This design was run with a modified .lib file in place of the original IHP SG13G2 PDK's. Gate delays, capacitances and power were changed (see the excerpt below), so these are not the results of the original IHP SG13G2. The PDK's .lef, .gds and wire RC files are unchanged.

$ cat src/rtl/param_lifo_stack.sv
// param_lifo_stack: parametrised LIFO with replace-top, sync clear, occupancy and error pulses
module param_lifo_stack #(
  parameter int DATA_W    = 8,
  parameter int DEPTH     = 8,
  parameter int AFULL_LVL = DEPTH - 1,
  parameter int CNT_W     = $clog2(DEPTH + 1)
) (
  input  logic              clk,
  input  logic              rst,
  input  logic              clr,
  input  logic              push,
  input  logic              pop,
  input  logic [DATA_W-1:0] din,
  output logic [DATA_W-1:0] dout,
  output logic [CNT_W-1:0]  count,
  output logic              empty,
  output logic              full,
  output logic              almost_full,
  output logic              overflow,
  output logic              underflow
);
  localparam int IDX_W = $clog2(DEPTH);
  logic [DATA_W-1:0] mem [DEPTH];
  logic [CNT_W-1:0]  count_q, count_d;
  logic [DATA_W-1:0] dout_q, dout_d;
  logic              ovf_q, ovf_d, unf_q, unf_d, we;
  logic [IDX_W-1:0]  wr_idx, rd_idx;
  always_comb begin
    count_d = count_q;
    dout_d  = dout_q;
    ovf_d   = 1'b0;
    unf_d   = 1'b0;
    we      = 1'b0;
    // replace writes over the current top; a plain push writes one above it
    wr_idx  = (pop && count_q != '0) ? IDX_W'(count_q - CNT_W'(1)) : IDX_W'(count_q);
    rd_idx  = (count_q > CNT_W'(1)) ? IDX_W'(count_q - CNT_W'(2)) : '0;
    if (clr) begin
      count_d = '0;
      dout_d  = '0;
    end else if (push && (pop || count_q != CNT_W'(DEPTH))) begin
      we      = 1'b1;
      dout_d  = din;
      count_d = (pop && count_q != '0) ? count_q : count_q + CNT_W'(1);
    end else if (push) begin
      ovf_d = 1'b1;
    end else if (pop && count_q != '0) begin
      count_d = count_q - CNT_W'(1);
      dout_d  = (count_q > CNT_W'(1)) ? mem[rd_idx] : '0;
    end else if (pop) begin
      unf_d = 1'b1;
    end
  end
  always_ff @(posedge clk or posedge rst) begin
    if (rst) begin
      count_q <= '0;
      dout_q  <= '0;
      ovf_q   <= 1'b0;
      unf_q   <= 1'b0;
    end else begin
      count_q <= count_d;
      dout_q  <= dout_d;
      ovf_q   <= ovf_d;
      unf_q   <= unf_d;
    end
  end
  always_ff @(posedge clk) begin
    if (we) mem[wr_idx] <= din;
  end
  assign dout        = dout_q;
  assign count       = count_q;
  assign overflow    = ovf_q;
  assign underflow   = unf_q;
  assign empty       = count_q == '0;
  assign full        = count_q == CNT_W'(DEPTH);
  assign almost_full = count_q >= CNT_W'(AFULL_LVL);
endmodule

$ cat config.mk
export PLATFORM = ihp-sg13g2
export DESIGN_NAME = param_lifo_stack
export DESIGN_NICKNAME = d
export VERILOG_FILES = /design/src/rtl/param_lifo_stack.sv
export SDC_FILE = /design/constraint.sdc
export NUM_CORES = 1
export LEC_CHECK = 0
export ABC_CLOCK_PERIOD_IN_PS = 1800
export BUFFER_PORTS_ARGS = -buffer_cell sg13g2_buf_4
export CAP_MARGIN = 20
export CORE_ASPECT_RATIO = 1.75
export CORE_MARGIN = 22
export CORE_UTILIZATION = 50
export CTS_CLUSTER_SIZE = 8
export DETAILED_ROUTE_END_ITERATION = 8
export LIB_FILES = /design/modified/sg13g2_stdcell_typ_1p20V_25C.lib
export PLACE_DENSITY = 0.85
export SKIP_LAST_GASP = 1
export SLEW_MARGIN = 20
export SYNTH_ARGS = -nofsm -noshare
export SYNTH_HDL_FRONTEND = slang
export SYNTH_SLANG_ARGS = --single-unit
$ cat constraint.sdc
create_clock -name clk -period 1.8 [get_ports clk]
set_input_delay 0.36 -clock clk [delete_from_list [all_inputs] [get_ports clk]]
set_output_delay 0.36 -clock clk [all_outputs]
set_load 0.02 [all_outputs]
$ cat ihp-sg13g2_excerpts/config.mk
# Excerpt of ihp-sg13g2/config.mk
# A value set with ?= is a default, which the design's own settings replace.
export DONT_USE_CELLS += \
sg13g2_lgcp_1 \
sg13g2_sighold \
sg13g2_slgcp_1 \
sg13g2_dfrbp_2
export IO_PLACER_V ?= Metal2
export IO_PLACER_H ?= Metal3
export MIN_ROUTING_LAYER    ?= Metal2
export MAX_ROUTING_LAYER    ?= Metal5
$ cat ihp-sg13g2_excerpts/tech.lef
# Excerpt of ihp-sg13g2/lef/sg13g2_tech.lef
LAYER Metal2
  TYPE ROUTING ;
  DIRECTION VERTICAL ;
  PITCH 0.48 ;
  WIDTH 0.20 ;
END Metal2
LAYER Metal3
  TYPE ROUTING ;
  DIRECTION HORIZONTAL ;
  PITCH 0.42 ;
  WIDTH 0.20 ;
END Metal3
LAYER Metal4
  TYPE ROUTING ;
  DIRECTION VERTICAL ;
  PITCH 0.48 ;
  WIDTH 0.20 ;
END Metal4
LAYER Metal5
  TYPE ROUTING ;
  DIRECTION HORIZONTAL ;
  PITCH 0.42 ;
  WIDTH 0.20 ;
END Metal5
# Excerpt of ihp-sg13g2/lef/sg13g2_stdcell.lef
SITE CoreSite
  CLASS CORE ;
  SIZE 0.48 BY 3.78 ;
END CoreSite
$ cat ihp-sg13g2_excerpts/setRC.tcl
# Excerpt of ihp-sg13g2/setRC.tcl
# kohm/um and pF/um, for estimates until the routed wires are extracted.
set_layer_rc -layer Metal2 -resistance 2.53519E-03 -capacitance 1.69121E-04
set_layer_rc -layer Metal3 -resistance 1.54329E-03 -capacitance 1.82832E-04
set_layer_rc -layer Metal4 -resistance 6.31424E-04 -capacitance 1.66454E-04
set_layer_rc -layer Metal5 -resistance 6.84051E-04 -capacitance 8.57431E-05
set_wire_rc -signal -resistance 2.07259E-03 -capacitance 1.73072E-04
set_wire_rc -clock -resistance 2.48603E-03 -capacitance 1.44812E-04
$ cat ihp-sg13g2_excerpts/modified/cells.lib
/* Modified .lib (not the original IHP SG13G2 values) */
/* An excerpt, not the whole library; the values are the modified ones that the flow read. It holds,
   for a selection of cell families, the type with the most instances after synthesis of run 1. Some
   cells of the worst setup path after synthesis of run 1 are included. Some of that path's arcs
   have their delay table, with only the index points near the path's slews and loads. Where several
   tables fit an arc's edges, the slowest sets its delay; tables that set no delay on this path are
   left out. Further tables are examples, with their first few index points only. Other cells,
   attributes and tables are omitted. */
/* /design/modified/sg13g2_stdcell_typ_1p20V_25C.lib (modified) */
library (sg13g2_stdcell_typ_1p20V_25C) {
  delay_model : table_lookup;
  capacitive_load_unit (1,pf);
  leakage_power_unit : "1pW";
  time_unit : "1ns";
  voltage_unit : "1V";
  nom_voltage : 1.2;
  power_lut_template (POWER_7x7ds1) {
    variable_1 : input_transition_time;
    variable_2 : total_output_net_capacitance;
  }
  lu_table_template (TIMING_DELAY_7x7ds1) {
    variable_1 : input_net_transition;
    variable_2 : total_output_net_capacitance;
  }
  power_lut_template (passive_POWER_7x1ds1) {
    variable_1 : input_transition_time;
  }
  cell (sg13g2_a221oi_1) {
    area : 14.5152;
    cell_leakage_power : 82.0851;
    pin (Y) {
      direction : "output";
      function : "!((A1*A2)+(B1*B2)+C1)";
      timing () {
        related_pin : "A1";
        timing_sense : negative_unate;
        timing_type : combinational;
        cell_rise (TIMING_DELAY_7x7ds1) {
          index_1 ("0.0186, 0.0966, 0.174");
          index_2 ("0.001, 0.0234, 0.039");
          values ( \
            "0.149506, 0.43029, 0.622889", \
            "0.189192, 0.47292, 0.665998", \
            "0.216735, 0.505054, 0.698543" \
          );
        }
      }
      internal_power () {
        related_pin : "C1";
        rise_power (POWER_7x7ds1) {
          index_1 ("0.0186, 0.0966");
          index_2 ("0.001, 0.0234");
          values ( \
            "0.00390789, 0.00423555", \
            "0.00375765, 0.00398495" \
          );
        }
      }
    }
    pin (A1) {
      direction : "input";
      capacitance : 0.00364886;
    }
    pin (A2) {
      direction : "input";
      capacitance : 0.00369304;
    }
    pin (B1) {
      direction : "input";
      capacitance : 0.00359717;
    }
    pin (B2) {
      direction : "input";
      capacitance : 0.00371533;
    }
    pin (C1) {
      direction : "input";
      capacitance : 0.00351276;
    }
  }
  cell (sg13g2_and2_1) {
    area : 9.072;
    cell_leakage_power : 88.0704;
    pin (X) {
      direction : "output";
      function : "(A*B)";
      timing () {
        related_pin : "A";
        timing_sense : positive_unate;
        timing_type : combinational;
        cell_rise (TIMING_DELAY_7x7ds1) {
          index_1 ("0.0186, 0.0966");
          index_2 ("0.001, 0.0234");
          values ( \
            "0.0696124, 0.141836", \
            "0.103412, 0.176657" \
          );
        }
      }
    }
    pin (A) {
      direction : "input";
      capacitance : 0.00264426;
    }
    pin (B) {
      direction : "input";
      capacitance : 0.00263756;
    }
  }
  cell (sg13g2_buf_1) {
    area : 7.2576;
    cell_leakage_power : 66.1902;
    pin (X) {
      direction : "output";
      function : "A";
    }
    pin (A) {
      direction : "input";
      capacitance : 0.00294241;
    }
  }
  cell (sg13g2_buf_16) {
    area : 45.36;
    pin (X) {
      direction : "output";
      function : "A";
      timing () {
        related_pin : "A";
        timing_sense : positive_unate;
        timing_type : combinational;
        cell_fall (TIMING_DELAY_7x7ds1) {
          index_1 ("0.174, 0.3294, 0.6408");
          index_2 ("0.001, 0.3744");
          values ( \
            "0.139716, 0.217861", \
            "0.179549, 0.263117", \
            "0.234064, 0.327948" \
          );
        }
      }
    }
    pin (A) {
      direction : "input";
      capacitance : 0.0221649;
    }
  }
  cell (sg13g2_dfrbpq_1) {
    area : 48.9888;
    cell_leakage_power : 260.363;
    pin (Q) {
      direction : "output";
      function : "IQ";
      timing () {
        related_pin : "CLK";
        timing_sense : non_unate;
        timing_type : rising_edge;
        cell_fall (TIMING_DELAY_7x7ds1) {
          index_1 ("0.0186, 0.0966, 0.174");
          index_2 ("0.039, 0.0648");
          values ( \
            "0.348535, 0.430228", \
            "0.402692, 0.484342", \
            "0.438751, 0.520376" \
          );
        }
      }
    }
    pin (CLK) {
      direction : "input";
      capacitance : 0.0034898;
      internal_power () {
        rise_power (passive_POWER_7x1ds1) {
          index_1 ("0.0186, 0.0966, 0.174");
          values ( \
            "0.00762229, 0.00735574, 0.00737396" \
          );
        }
      }
    }
    pin (D) {
      direction : "input";
      capacitance : 0.00178872;
    }
    pin (RESET_B) {
      direction : "input";
      capacitance : 0.00640919;
    }
    ff (IQ,IQN) {
      clear : "RESET_B'";
      clocked_on : "CLK";
      next_state : "D";
    }
  }
  cell (sg13g2_inv_1) {
    area : 5.4432;
    cell_leakage_power : 42.2121;
    pin (Y) {
      direction : "output";
      function : "!(A)";
    }
    pin (A) {
      direction : "input";
      capacitance : 0.00421515;
    }
  }
  cell (sg13g2_inv_8) {
    area : 18.144;
    pin (Y) {
      direction : "output";
      function : "!(A)";
      timing () {
        related_pin : "A";
        timing_sense : negative_unate;
        timing_type : combinational;
        cell_rise (TIMING_DELAY_7x7ds1) {
          index_1 ("0.0186, 0.0966, 0.174");
          index_2 ("0.001, 0.1872");
          values ( \
            "0.0272739, 0.141329", \
            "0.0501828, 0.212115", \
            "0.0611275, 0.268307" \
          );
        }
      }
    }
    pin (A) {
      direction : "input";
      capacitance : 0.0330025;
    }
  }
  cell (sg13g2_mux2_1) {
    area : 18.144;
    cell_leakage_power : 130.56;
    pin (X) {
      direction : "output";
      function : "(!S*A0)+(S*A1)";
      timing () {
        related_pin : "S";
        timing_sense : negative_unate;
        timing_type : combinational;
        when : "(A0 * !A1)";
        cell_fall (TIMING_DELAY_7x7ds1) {
          index_1 ("0.3294, 0.6408");
          index_2 ("0.001, 0.0234");
          values ( \
            "0.324484, 0.420156", \
            "0.389205, 0.484912" \
          );
        }
      }
      internal_power () {
        related_pin : "S";
        rise_power (POWER_7x7ds1) {
          index_1 ("0.0186, 0.0966");
          index_2 ("0.001, 0.0234");
          values ( \
            "0.00635374, 0.00662016", \
            "0.0062898, 0.00654271" \
          );
        }
      }
    }
    pin (A0) {
      direction : "input";
      capacitance : 0.00300299;
    }
    pin (A1) {
      direction : "input";
      capacitance : 0.00311538;
    }
    pin (S) {
      direction : "input";
      capacitance : 0.00545433;
    }
  }
  cell (sg13g2_nand2b_1) {
    area : 9.072;
    cell_leakage_power : 106.753;
    pin (Y) {
      direction : "output";
      function : "!(!A_N*B)";
      timing () {
        related_pin : "A_N";
        timing_sense : positive_unate;
        timing_type : combinational;
        cell_rise (TIMING_DELAY_7x7ds1) {
          index_1 ("0.0186, 0.0966, 0.174");
          index_2 ("0.001, 0.0234");
          values ( \
            "0.0786557, 0.17752", \
            "0.129016, 0.228742", \
            "0.160777, 0.261416" \
          );
        }
      }
    }
    pin (A_N) {
      direction : "input";
      capacitance : 0.00275788;
    }
    pin (B) {
      direction : "input";
      capacitance : 0.00372121;
    }
  }
  cell (sg13g2_nor2_1) {
    area : 7.2576;
    cell_leakage_power : 38.974;
    pin (Y) {
      direction : "output";
      function : "!(A+B)";
    }
    pin (A) {
      direction : "input";
      capacitance : 0.00410492;
    }
    pin (B) {
      direction : "input";
      capacitance : 0.00394073;
    }
  }
  cell (sg13g2_nor3_2) {
    area : 16.3296;
    pin (Y) {
      direction : "output";
      function : "!(A+B+C)";
      timing () {
        related_pin : "C";
        timing_sense : negative_unate;
        timing_type : combinational;
        cell_rise (TIMING_DELAY_7x7ds1) {
          index_1 ("0.0966, 0.174");
          index_2 ("0.001, 0.0468");
          values ( \
            "0.0987289, 0.401631", \
            "0.118983, 0.445096" \
          );
        }
      }
    }
    pin (A) {
      direction : "input";
      capacitance : 0.00777558;
    }
    pin (B) {
      direction : "input";
      capacitance : 0.00776493;
    }
    pin (C) {
      direction : "input";
      capacitance : 0.007522;
    }
  }
  cell (sg13g2_o21ai_1) {
    area : 9.072;
    cell_leakage_power : 60.7872;
    pin (Y) {
      direction : "output";
      function : "!((A1+A2)*B1)";
      timing () {
        related_pin : "A1";
        timing_sense : negative_unate;
        timing_type : combinational;
        cell_rise (TIMING_DELAY_7x7ds1) {
          index_1 ("0.0186, 0.0966, 0.174");
          index_2 ("0.001, 0.0234, 0.039");
          values ( \
            "0.0855571, 0.286243, 0.42366", \
            "0.122046, 0.327721, 0.4655", \
            "0.145772, 0.363219, 0.501503" \
          );
        }
      }
    }
    pin (A1) {
      direction : "input";
      capacitance : 0.00387728;
    }
    pin (A2) {
      direction : "input";
      capacitance : 0.00384169;
    }
    pin (B1) {
      direction : "input";
      capacitance : 0.00369107;
    }
  }
  cell (sg13g2_or2_1) {
    area : 9.072;
    cell_leakage_power : 55.1496;
    pin (X) {
      direction : "output";
      function : "(A+B)";
    }
    pin (A) {
      direction : "input";
      capacitance : 0.00328344;
    }
    pin (B) {
      direction : "input";
      capacitance : 0.00305517;
    }
  }
  cell (sg13g2_or3_2) {
    area : 14.5152;
    pin (X) {
      direction : "output";
      function : "(A+B+C)";
      timing () {
        related_pin : "A";
        timing_sense : positive_unate;
        timing_type : combinational;
        cell_fall (TIMING_DELAY_7x7ds1) {
          index_1 ("0.0186, 0.0966");
          index_2 ("0.001, 0.0468");
          values ( \
            "0.257346, 0.397051", \
            "0.29935, 0.439964" \
          );
        }
      }
    }
    pin (A) {
      direction : "input";
      capacitance : 0.00343897;
    }
    pin (B) {
      direction : "input";
      capacitance : 0.00335365;
    }
    pin (C) {
      direction : "input";
      capacitance : 0.00318762;
    }
  }
  cell (sg13g2_tiehi) {
    area : 7.2576;
    cell_leakage_power : 42.3883;
    pin (L_HI) {
      direction : "output";
      function : "1";
    }
  }
  cell (sg13g2_xnor2_1) {
    area : 14.5152;
    cell_leakage_power : 173.343;
    pin (Y) {
      direction : "output";
      function : "!(A^B)";
      timing () {
        related_pin : "A";
        timing_sense : non_unate;
        timing_type : combinational;
        cell_rise (TIMING_DELAY_7x7ds1) {
          index_1 ("0.0186, 0.0966, 0.174");
          index_2 ("0.001, 0.0234");
          values ( \
            "0.0881217, 0.301992", \
            "0.132739, 0.354104", \
            "0.160456, 0.399115" \
          );
        }
      }
    }
    pin (A) {
      direction : "input";
      capacitance : 0.0059591;
    }
    pin (B) {
      direction : "input";
      capacitance : 0.00539361;
    }
  }
}
The following results are with the modified .lib, not the original.
Cells and area after synthesis of run 1, for the excerpt's cell types
{"cell": "mux2_1", "count": 79, "area_um2": 1433.4}
{"cell": "dfrbpq_1", "count": 78, "area_um2": 3821.1}
{"cell": "buf_1", "count": 21, "area_um2": 152.4}
{"cell": "a221oi_1", "count": 20, "area_um2": 290.3}
{"cell": "o21ai_1", "count": 20, "area_um2": 181.4}
{"cell": "inv_1", "count": 17, "area_um2": 92.5}
{"cell": "nand2b_1", "count": 16, "area_um2": 145.2}
{"cell": "nor2_1", "count": 11, "area_um2": 79.8}
{"cell": "and2_1", "count": 8, "area_um2": 72.6}
{"cell": "or2_1", "count": 8, "area_um2": 72.6}
{"cell": "buf_16", "count": 2, "area_um2": 90.7}
{"cell": "inv_8", "count": 2, "area_um2": 36.3}
{"cell": "nor3_2", "count": 2, "area_um2": 32.7}
{"cell": "or3_2", "count": 1, "area_um2": 14.5}
{"cell": "xnor2_1", "count": 1, "area_um2": 14.5}
{"cell": "tiehi", "count": 1, "area_um2": 7.3}
{"cell": "other types (23)", "count": 100, "area_um2": 1071.7}
{"cell": "total", "count": 387, "area_um2": 7609.0}

Worst setup path after synthesis of run 1, arc by arc
OpenSTA, ideal clock, no wires.
{"block": "synth_path_start", "kind": "flip-flop to flip-flop", "launch_clk_at_ns": 0.0000}
{"cell": "dfrbpq_1", "pins": "CLK to Q", "edge_in_out": "rise to fall", "input_transition_ns": 0.0000, "output_load_pF": 0.0418, "cell_delay_ns": 0.3445}
{"cell": "buf_16", "pins": "A to X", "edge_in_out": "fall to fall", "input_transition_ns": 0.1908, "output_load_pF": 0.0672, "cell_delay_ns": 0.1580}
{"cell": "inv_8", "pins": "A to Y", "edge_in_out": "fall to rise", "input_transition_ns": 0.0393, "output_load_pF": 0.0185, "cell_delay_ns": 0.0453}
{"cell": "nor2_2", "pins": "A to Y", "edge_in_out": "rise to fall", "input_transition_ns": 0.0349, "output_load_pF": 0.0135, "cell_delay_ns": 0.0651}
{"cell": "or3_2", "pins": "A to X", "edge_in_out": "fall to fall", "input_transition_ns": 0.0491, "output_load_pF": 0.0176, "cell_delay_ns": 0.3244}
{"cell": "nor3_2", "pins": "C to Y", "edge_in_out": "fall to rise", "input_transition_ns": 0.0983, "output_load_pF": 0.0440, "cell_delay_ns": 0.3843}
{"cell": "mux2_1", "pins": "S to X", "edge_in_out": "rise to fall", "input_transition_ns": 0.4351, "output_load_pF": 0.0018, "cell_delay_ns": 0.3499}
{"block": "synth_capture", "arrival_ns": 1.6714, "required_time_ns": 1.6165, "path_slack_ns": -0.0549}

The following results are with the modified .lib, not the original.
==> results of run 1 <==
-- cells by family after synthesis --
| family | count (synthesis) | share of synthesized area |
|---|---|---|
| and+or+nand+nor | 95 | 0.119 |
| muxes | 79 | 0.188 |
| DFF | 78 | 0.502 |
| AOI/OAI and AO/OA | 74 | 0.112 |
| buffers and inverters | 58 | 0.0739 |
| xor gates and xnor gates | 2 | 0.00382 |
| other | 1 | 0.000954 |
-- path summary, 6_finish.rpt --
| kind | start | endpoint | slack, ns | depth (start not counted) |
|---|---|---|---|---|
| hold reg to reg | mem[1][0] | mem[1][0] | 0.48 | 1 |
| hold / removal | clr | count[0] | 0.23 | 2 |
| max in group asynchronous | rst | count[2] | 0.66 | 3 |
| setup reg to reg | count[1] | dout[2] | 0.01 | 6 |
| setup / recovery | count[2] | empty | -0.02 | 5 |
| min in group asynchronous | rst | count[0] | 0.76 | 2 |
-- through the flow --
step           setup slack [ns]  hold WS (ns)   util  area [um2]
2_1_floorplan           -0.0182         0.422      -        8070
3_3_place_gp            -0.0155         0.448  0.590        8730
3_5_place_dp            -0.0876         0.467  0.590        8730
4_1_cts                -0.00443         0.213  0.661        9770
5_1_grt                  -0.120         0.227  0.677       10000
6_report                -0.0165         0.234  0.677       10000
-- registers in the layout, indices dropped and copies added, names as in the netlist --
signal	flops
dout	8
underflow	1
count	4
mem	64
overflow	1
-- area by class of cell --
class                      instances  area, um2
fill                             627       4770
multi-input combinational        250       3260
timing repair buffer             123       1460
inverter                          21        149
tie                               64        464
sequential                        78       3830
clock buffer                      32        862
-- power groups by stage --
stage / registers [uW] / logic (uW) / clock network [uW]
final: 2020 / 576 / 1560
after global routing: 2040 / 632 / 1640
after CTS: 2020 / 548 / 1580
after detailed placement: 2040 / 520 / 0
after global placement: 2030 / 505 / 0
after floorplan: 2000 / 387 / 0
-- cell usage after synthesis (all sizes together) (11+ instances only) --
cell type,instances
mux2,79
dfrbpq,78
buf,37
inv,21
a221oi,20
o21ai,20
nand2,17
nand2b,17
a22oi,16
nor2,15
a21o,11
-- worst max-delay path, stage by stage, from the launching register on --
cell and delay, ns:
dfrbpq_2 0.32, buf_2 0.15, or4_1 0.33, buf_2 0.13, inv_2 0.05, buf_4 0.11
-- routing by layer --
layer | GRT usage | share of wire | vias up
Metal3 | 0.108 | 0.38 | 248
Metal5 | 0 | 0.0018 | -
Metal2 | 0.231 | 0.52 | 1704
Metal1 | - | - | 1723
Metal4 | 0.00638 | 0.097 | 9
-- timing repair --
action / 4_1_cts / 5_1_grt
pin swaps: 5 / 15
resized for setup: 17 / 23
setup endpoints to repair: 14 / 75
hold endpoints to repair: 0 / 0
setup buffers: 14 / 12
==> impl_metrics.toml, run 1 <==
[detailed_routing]
via_per_inst = 6.49
finalWirelength_mm = 16.9
metal2_length_mm = 8.77
drc_errors = 0
num_vias = 3684
ant_nets = 0
wl_metal4_mm = 1.64
wl_metal3_mm = 6.47
first_iter_violations = 317
post_drt_wl_per_cell_um = 29.8
first_pass_iters = 4

[timing]
min_period_over_period = 1.01
finalHoldViolCount = 0
tightest_slew_ns = 0.494
finalCriticalPeriod_ns = 1.82
fmax_ghz = 0.551
drv_fanout = 1
slew_headroom = 0.803
fin_ws_ns = -0.0165
finalSetupViolations = 1
rsz0062_at_grt = "true"
totalNegativeSetupSlack_ns = -0.0165
clock_skew_ns = 0.0122
slew_viol_final = 0

[cells_and_area]
layout_commonest_cell = "mux2_1"
syn2layout_area_growth_pct = 31.6
antenna_cells = 0
final_nets = 568
final_cell_mix = "mux2_1, dfrbpq_1, buf_1"
drive_gt1_frac = 0.206
layout.cells.non_filler = 568

[run_status]
violations = "fanout limit, setup timing"
status = "finished, violations left"

[cts]
htreeDepth = 4
clock_sinks = 78
root_buffer = "buf_8"
cts.clk_slew.worst_paths_ns = 0.04
numCtsBuffers = 17
clockBufferDepth = 2
clock_latency_ns = 0.39
cts_tree = "built"
cts-hold-fix-buffers = 0

[synthesis]
synth.top_cell.area_share = 0.502
yosysSeqAreaShare = 0.502
synth_area_per_cell_um2 = 19.7
syn_inst = 387
ys_types = 39
synth_area_leaders = "dfrbpq_1, mux2_1, a221oi_1, o21ai_1, a22oi_1"
yosysWarnings = 1
synth_top_area_cell = "dfrbpq_1"
synth_seq_cells = 78
ys.flop_type = "dfrbpq_1"
syn-cell-area_um2 = 7610

[floorplan]
core_area_um2 = 14800
core.rowCount = 42
start_util = 0.515
die_h_um = 207
dieWidth_um = 137
io_pins = 30
die_area_um2 = 28400
taps = 0

[placed_design]
dp.cells = 512
gp_congestion = 0.497
io_buffers = 29
dp_hpwl_mm = 11.7

[power_and_ir_drop]
p_comb_frac = 0.139
total_power_uw = 4150
cellPowerDensity_nw_per_um2 = 415
seqPwrFrac = 0.486
sw_frac_of_total = 0.284
p_leak_uw = 0.262
peakVddDrop_mv = 3.29
pwr-share-clk = 0.375
power.internal_uw = 2980
p_sw_uw = 1180

[setup_path]
endpoint_kind = "primary output"
critPathMaxFanout = 4
crit_arrival_ns = 1.46
crit_path_start_kind = "flip-flop"
cp.required_ns = 1.44
criticalPathCategory = "reg -> out"

[grt]
overflow = 0
grt_pass1_wl_mm = 25.1
grt_pass1_vias = 3506
grt_max_degree = 17
grt_usage = 0.0817
antenna_found_initial = 0

[job]
maxCapViolations = 0

[hold_path]
holdCritPathClass = "in -> reg"
Power figures use the tool's default switching activity.
==> run 2, diff against run 1 <==
--- a/config.mk
+++ b/config.mk
@@ -9,12 +9,13 @@
 export BUFFER_PORTS_ARGS = -buffer_cell sg13g2_buf_4
 export CAP_MARGIN = 20
 export CORE_ASPECT_RATIO = 1.75
-export CORE_MARGIN = 22
+export CORE_MARGIN = 30
 export CORE_UTILIZATION = 50
 export CTS_CLUSTER_SIZE = 8
 export DETAILED_ROUTE_END_ITERATION = 8
 export LIB_FILES = /design/modified/sg13g2_stdcell_typ_1p20V_25C.lib
 export PLACE_DENSITY = 0.85
+export REMOVE_ABC_BUFFERS = 1
 export SKIP_LAST_GASP = 1
 export SLEW_MARGIN = 20
 export SYNTH_ARGS = -nofsm -noshare
The following results are with the modified .lib, not the original.
==> impl_metrics.toml, run 2 (synthesized netlist as in run 1, its figures left out) <==
[cells_and_area]
layout_commonest_cell = "mux2_1"
final_cell_area_um2 = 10000
largest_reg_flops = 64
drive_gt1_frac = 0.235
final_nets = 570
syn2layout_area_growth_pct = 31.8
antenna_cells = 0
final_cell_mix = "mux2_1, dfrbpq_1, tiehi"
largest_register = "mem"

[grt]
grt_pass1_wl_mm = 24.6
overflow = 0
grt_max_degree = 17
antenna_found_initial = 0
grt_usage = 0.0659
grt_pass1_vias = 3443

[timing]
fmax_ghz = 0.546
min_period_over_period = 1.02
drv_fanout = 1
finalSetupViolations = 4
tightest_slew_ns = 0.494
finalHoldViolCount = 0
slew_headroom = 0.803
finalCriticalPeriod_ns = 1.83
clock_skew_ns = 0.00977
slew_viol_final = 0
fin_ws_ns = -0.0317
rsz0062_at_grt = "true"

[power_and_ir_drop]
peakVddDrop_mv = 10.2
sw_frac_of_total = 0.281
cellPowerDensity_nw_per_um2 = 408
p_leak_uw = 0.274
p_sw_uw = 1150
power.internal_uw = 2940
pwr-share-clk = 0.360
seqPwrFrac = 0.491
p_comb_frac = 0.148

[setup_path]
criticalPathCategory = "reg -> out"
crit_path_start_kind = "flip-flop"
cp.required_ns = 1.44
reg2reg_depth = 9
endpoint_kind = "primary output"
crit_arrival_ns = 1.47
critPathMaxFanout = 8

[floorplan]
core_area_um2 = 15100
die_area_um2 = 34200
dieWidth_um = 153
start_util = 0.505
io_pins = 30
taps = 0
core.rowCount = 43
die_h_um = 223

[placed_design]
io_buffers = 29
place_area_um2 = 8850
dp_hpwl_mm = 12.1
post-place-ws_ns = -0.0509
gp_congestion = 0.502

[run_status]
status = "finished, violations left"
violations = "fanout limit, setup timing"

[cts]
clockBufferDepth = 2
clock_latency_ns = 0.39
cts-hold-fix-buffers = 0
cts.clk_slew.worst_paths_ns = 0.04
clock_sinks = 78
root_buffer = "buf_8"
htreeDepth = 4
cts_tree = "built"
numCtsBuffers = 17

[detailed_routing]
via_per_inst = 6.53
finalWirelength_mm = 17.0
ant_nets = 0
num_vias = 3639
first_iter_violations = 285
post_drt_wl_per_cell_um = 30.5
drc_errors = 0
first_pass_iters = 4

[hold_path]
holdCritPathClass = "in -> reg"
min_path_cells = 2

[job]
maxCapViolations = 0
## run 2: cell types whose count changed in the layout (fill, tap and decap cells not counted), moves of 3 or more
cell	previous run	this run
buf_2	23	30
buf_4	37	34
buf_1	65	44
nor2_2	5	8
nor2_1	10	7
buf_8	12	19
## run 2: final timing paths
kind	from	end	slack, ns
max	count[2]	almost_full	-0.03
min	din[1]	mem[3][1]	0.26
max reg2reg	count[2]	dout[6]	-0.02
min reg2reg	mem[5][3]	mem[5][3]	0.47
max in group asynchronous	rst	dout[5]	0.83
min in group asynchronous	rst	count[0]	0.75
## run 2: worst max-delay path, cell delays in order, from the launching register on
cell,delay [ns]
dfrbpq_2,0.28
buf_8,0.11
inv_2,0.11
nor2_2,0.16
buf_2,0.13
a21o_1,0.16
buf_4,0.13
## run 2: power by group through the flow
stage               Combinational [uW]  Sequential [uW]  Clock (uW)
finish                             607             2010        1470
global placement                   523             2010           0
floorplan                          328             2020           0
CTS                                571             2010        1490
global route                       660             2030        1550
detailed placement                 539             2020           0
## run 2: through the flow
stage	instances	total power (uW)	utilization	setup TNS [ns]	hold slack [ns]
floorplan	413	2350	-	-71.53	0.422
global placement	524	2540	0.588	-0.0833	0.446
detailed placement	524	2560	0.588	-0.440	0.465
CTS	549	4070	0.647	-0.0660	0.240
global route	557	4240	0.666	-1.26	0.235
finish	557	4090	0.666	-0.0780	0.259
## run 2: area by class of cell
type	instances	area (um2)
Clock buffer	19	767
Timing Repair Buffer	125	1540
Sequential cell	78	3830
Multi-Input combinational cell	250	3280
Fill cell	654	5030
Inverter	21	152
Tie cell	64	464
## run 2: per-layer routing
| metal | vias up | global-route usage | wire, um |
|---|---|---|---|
| Metal1 | 1718 | - | - |
| Metal2 | 1664 | 0.184 | 8710 |
| Metal3 | 254 | 0.0868 | 6380 |
| Metal4 | 3 | 0.00650 | 1880 |
| Metal5 | - | 0 | 40 |
## run 2: repair_timing
item                       4_1_cts  5_1_grt
pin swaps                        2       14
setup endpoints to repair       19       36
gates resized for setup         15       38
setup buffers                    6        8
==> run 3, diff against run 2 <==
--- a/config.mk
+++ b/config.mk
@@ -16,6 +16,8 @@
 export LIB_FILES = /design/modified/sg13g2_stdcell_typ_1p20V_25C.lib
 export PLACE_DENSITY = 0.85
 export REMOVE_ABC_BUFFERS = 1
+export SETUP_SLACK_MARGIN = 0.2
+export SKIP_CTS_REPAIR_TIMING = 1
 export SKIP_LAST_GASP = 1
 export SLEW_MARGIN = 20
 export SYNTH_ARGS = -nofsm -noshare
The following results are with the modified .lib, not the original.
==> impl_metrics.toml, run 3 (synthesized netlist as in run 1, its figures left out) <==
[run_status]
status = "finished, violations left"
violations = "fanout limit, setup timing"

[timing]
min_period_over_period = 1.05
fmax_ghz = 0.529
clock_skew_ns = 0.00819
drv_fanout = 1
tightest_slew_ns = 0.512
slew_viol_final = 0
hold_ws_ns = 0.258
totalNegativeSetupSlack_ns = -0.316
slew_headroom = 0.796
rsz0062_at_grt = "true"
finalCriticalPeriod_ns = 1.89
finalSetupViolations = 10
fin_ws_ns = -0.0909
finalHoldViolCount = 0

[cells_and_area]
largest_reg_flops = 64
antenna_cells = 0
final_nets = 582
syn2layout_area_growth_pct = 34.1
final_cell_mix = "mux2_1, dfrbpq_1, tiehi"
largest_register = "mem"
drive_gt1_frac = 0.248
layout_commonest_cell = "mux2_1"

[power_and_ir_drop]
peakVddDrop_mv = 10.3
cellPowerDensity_nw_per_um2 = 404
power.internal_uw = 2950
sw_frac_of_total = 0.285
p_leak_uw = 0.272
pwr-share-clk = 0.358
p_sw_uw = 1170
seqPwrFrac = 0.488
p_comb_frac = 0.154

[grt]
grt_max_degree = 17
grt_pass1_wl_mm = 24.4
grt_pass1_vias = 3437
overflow = 0
antenna_found_initial = 0
grt_usage = 0.0650

[setup_path]
critPathMaxFanout = 4
reg2reg_setup_slack_ns = -0.08
endpoint_kind = "primary output"
crit_path_start_kind = "flip-flop"
crit_arrival_ns = 1.53
path_cells = "buf_8 -> or4_1 -> buf_2 -> inv_4 -> buf_8"
path_common_cell = "buf_8"
cp-startpoint = "count[3]"
cp.required_ns = 1.44
slowest_stage = "or4_1"
reg2reg_depth = 8
criticalPathCategory = "reg -> out"
reg2reg_from = "count[3]"
cp_slowest_stage_delay_ns = 0.36

[hold_path]
holdCritPathClass = "in -> reg"
worstHoldStart = "din[1]"
min_path_cells = 2

[floorplan]
io_pins = 30
die_h_um = 223
taps = 0
core.rowCount = 43
die_area_um2 = 34200
core_area_um2 = 15100
start_util = 0.505
dieWidth_um = 153

[detailed_routing]
finalWirelength_mm = 18.2
num_vias = 3813
drc_errors = 0
via_per_inst = 6.70
first_iter_violations = 205
ant_nets = 0
post_drt_wl_per_cell_um = 32.0
first_pass_iters = 4

[cts]
clockBufferDepth = 2
root_buffer = "buf_8"
cts_tree = "built"
numCtsBuffers = 17
clock_sinks = 78
htreeDepth = 4
clock_latency_ns = 0.38
cts.clk_slew.worst_paths_ns = 0.04

[placed_design]
post-place-ws_ns = -0.0509
gp_congestion = 0.502
io_buffers = 29
dp_hpwl_mm = 12.1

[job]
maxCapViolations = 0
-- run 3: cell types whose count changed in the layout (fill, tap and decap cells not counted), sizes merged --
cell | previous run | this run
buf | 144 | 156
-- run 3: cell type report --
cell class	instances	area, um2
multi-input combinational	250	3270
clock buffer	19	767
inverter	21	163
timing repair buffer	137	1710
tie	64	464
sequential	78	3830
fill	626	4850
-- run 3: per-layer routing --
layer   routed length [um]  part of all wire  track usage
Metal2                9270              0.51        0.180
Metal3                6610              0.36       0.0877
Metal4                2320              0.13      0.00474
Metal5                  27            0.0015            0
-- run 3: power groups by stage --
stage | Sequential [uW] | Combinational, uW | Clock, uW
floorplan | 2020 | 328 | 0
global placement | 2010 | 523 | 0
detailed placement | 2020 | 539 | 0
CTS | 2010 | 553 | 1490
global route | 2030 | 689 | 1540
finish | 2010 | 635 | 1480
-- run 3: worst max-delay path, delay by kind of cell, from the launching register on --
kind	cells	cell delay, ns
buf+inv	4	0.45
flops	1	0.33
simple gates	1	0.36
-- run 3: per-stage QoR --
stage	power, uW	utilization	cells	instance area, um2
finish	4130	0.678	569	10200
global route	4270	0.678	569	10200
CTS	4050	0.639	543	9620
detailed placement	2560	0.588	524	8850
global placement	2540	0.588	524	8850
floorplan	2350	-	413	7650
-- run 3: path summary, 6_finish.rpt --
| kind | end |
|---|---|
| max | empty |
| min | mem[3][1] |
| max reg2reg | dout[7] |
| min reg2reg | mem[6][1] |
| max in group asynchronous | dout[5] |
| min in group asynchronous | count[0] |
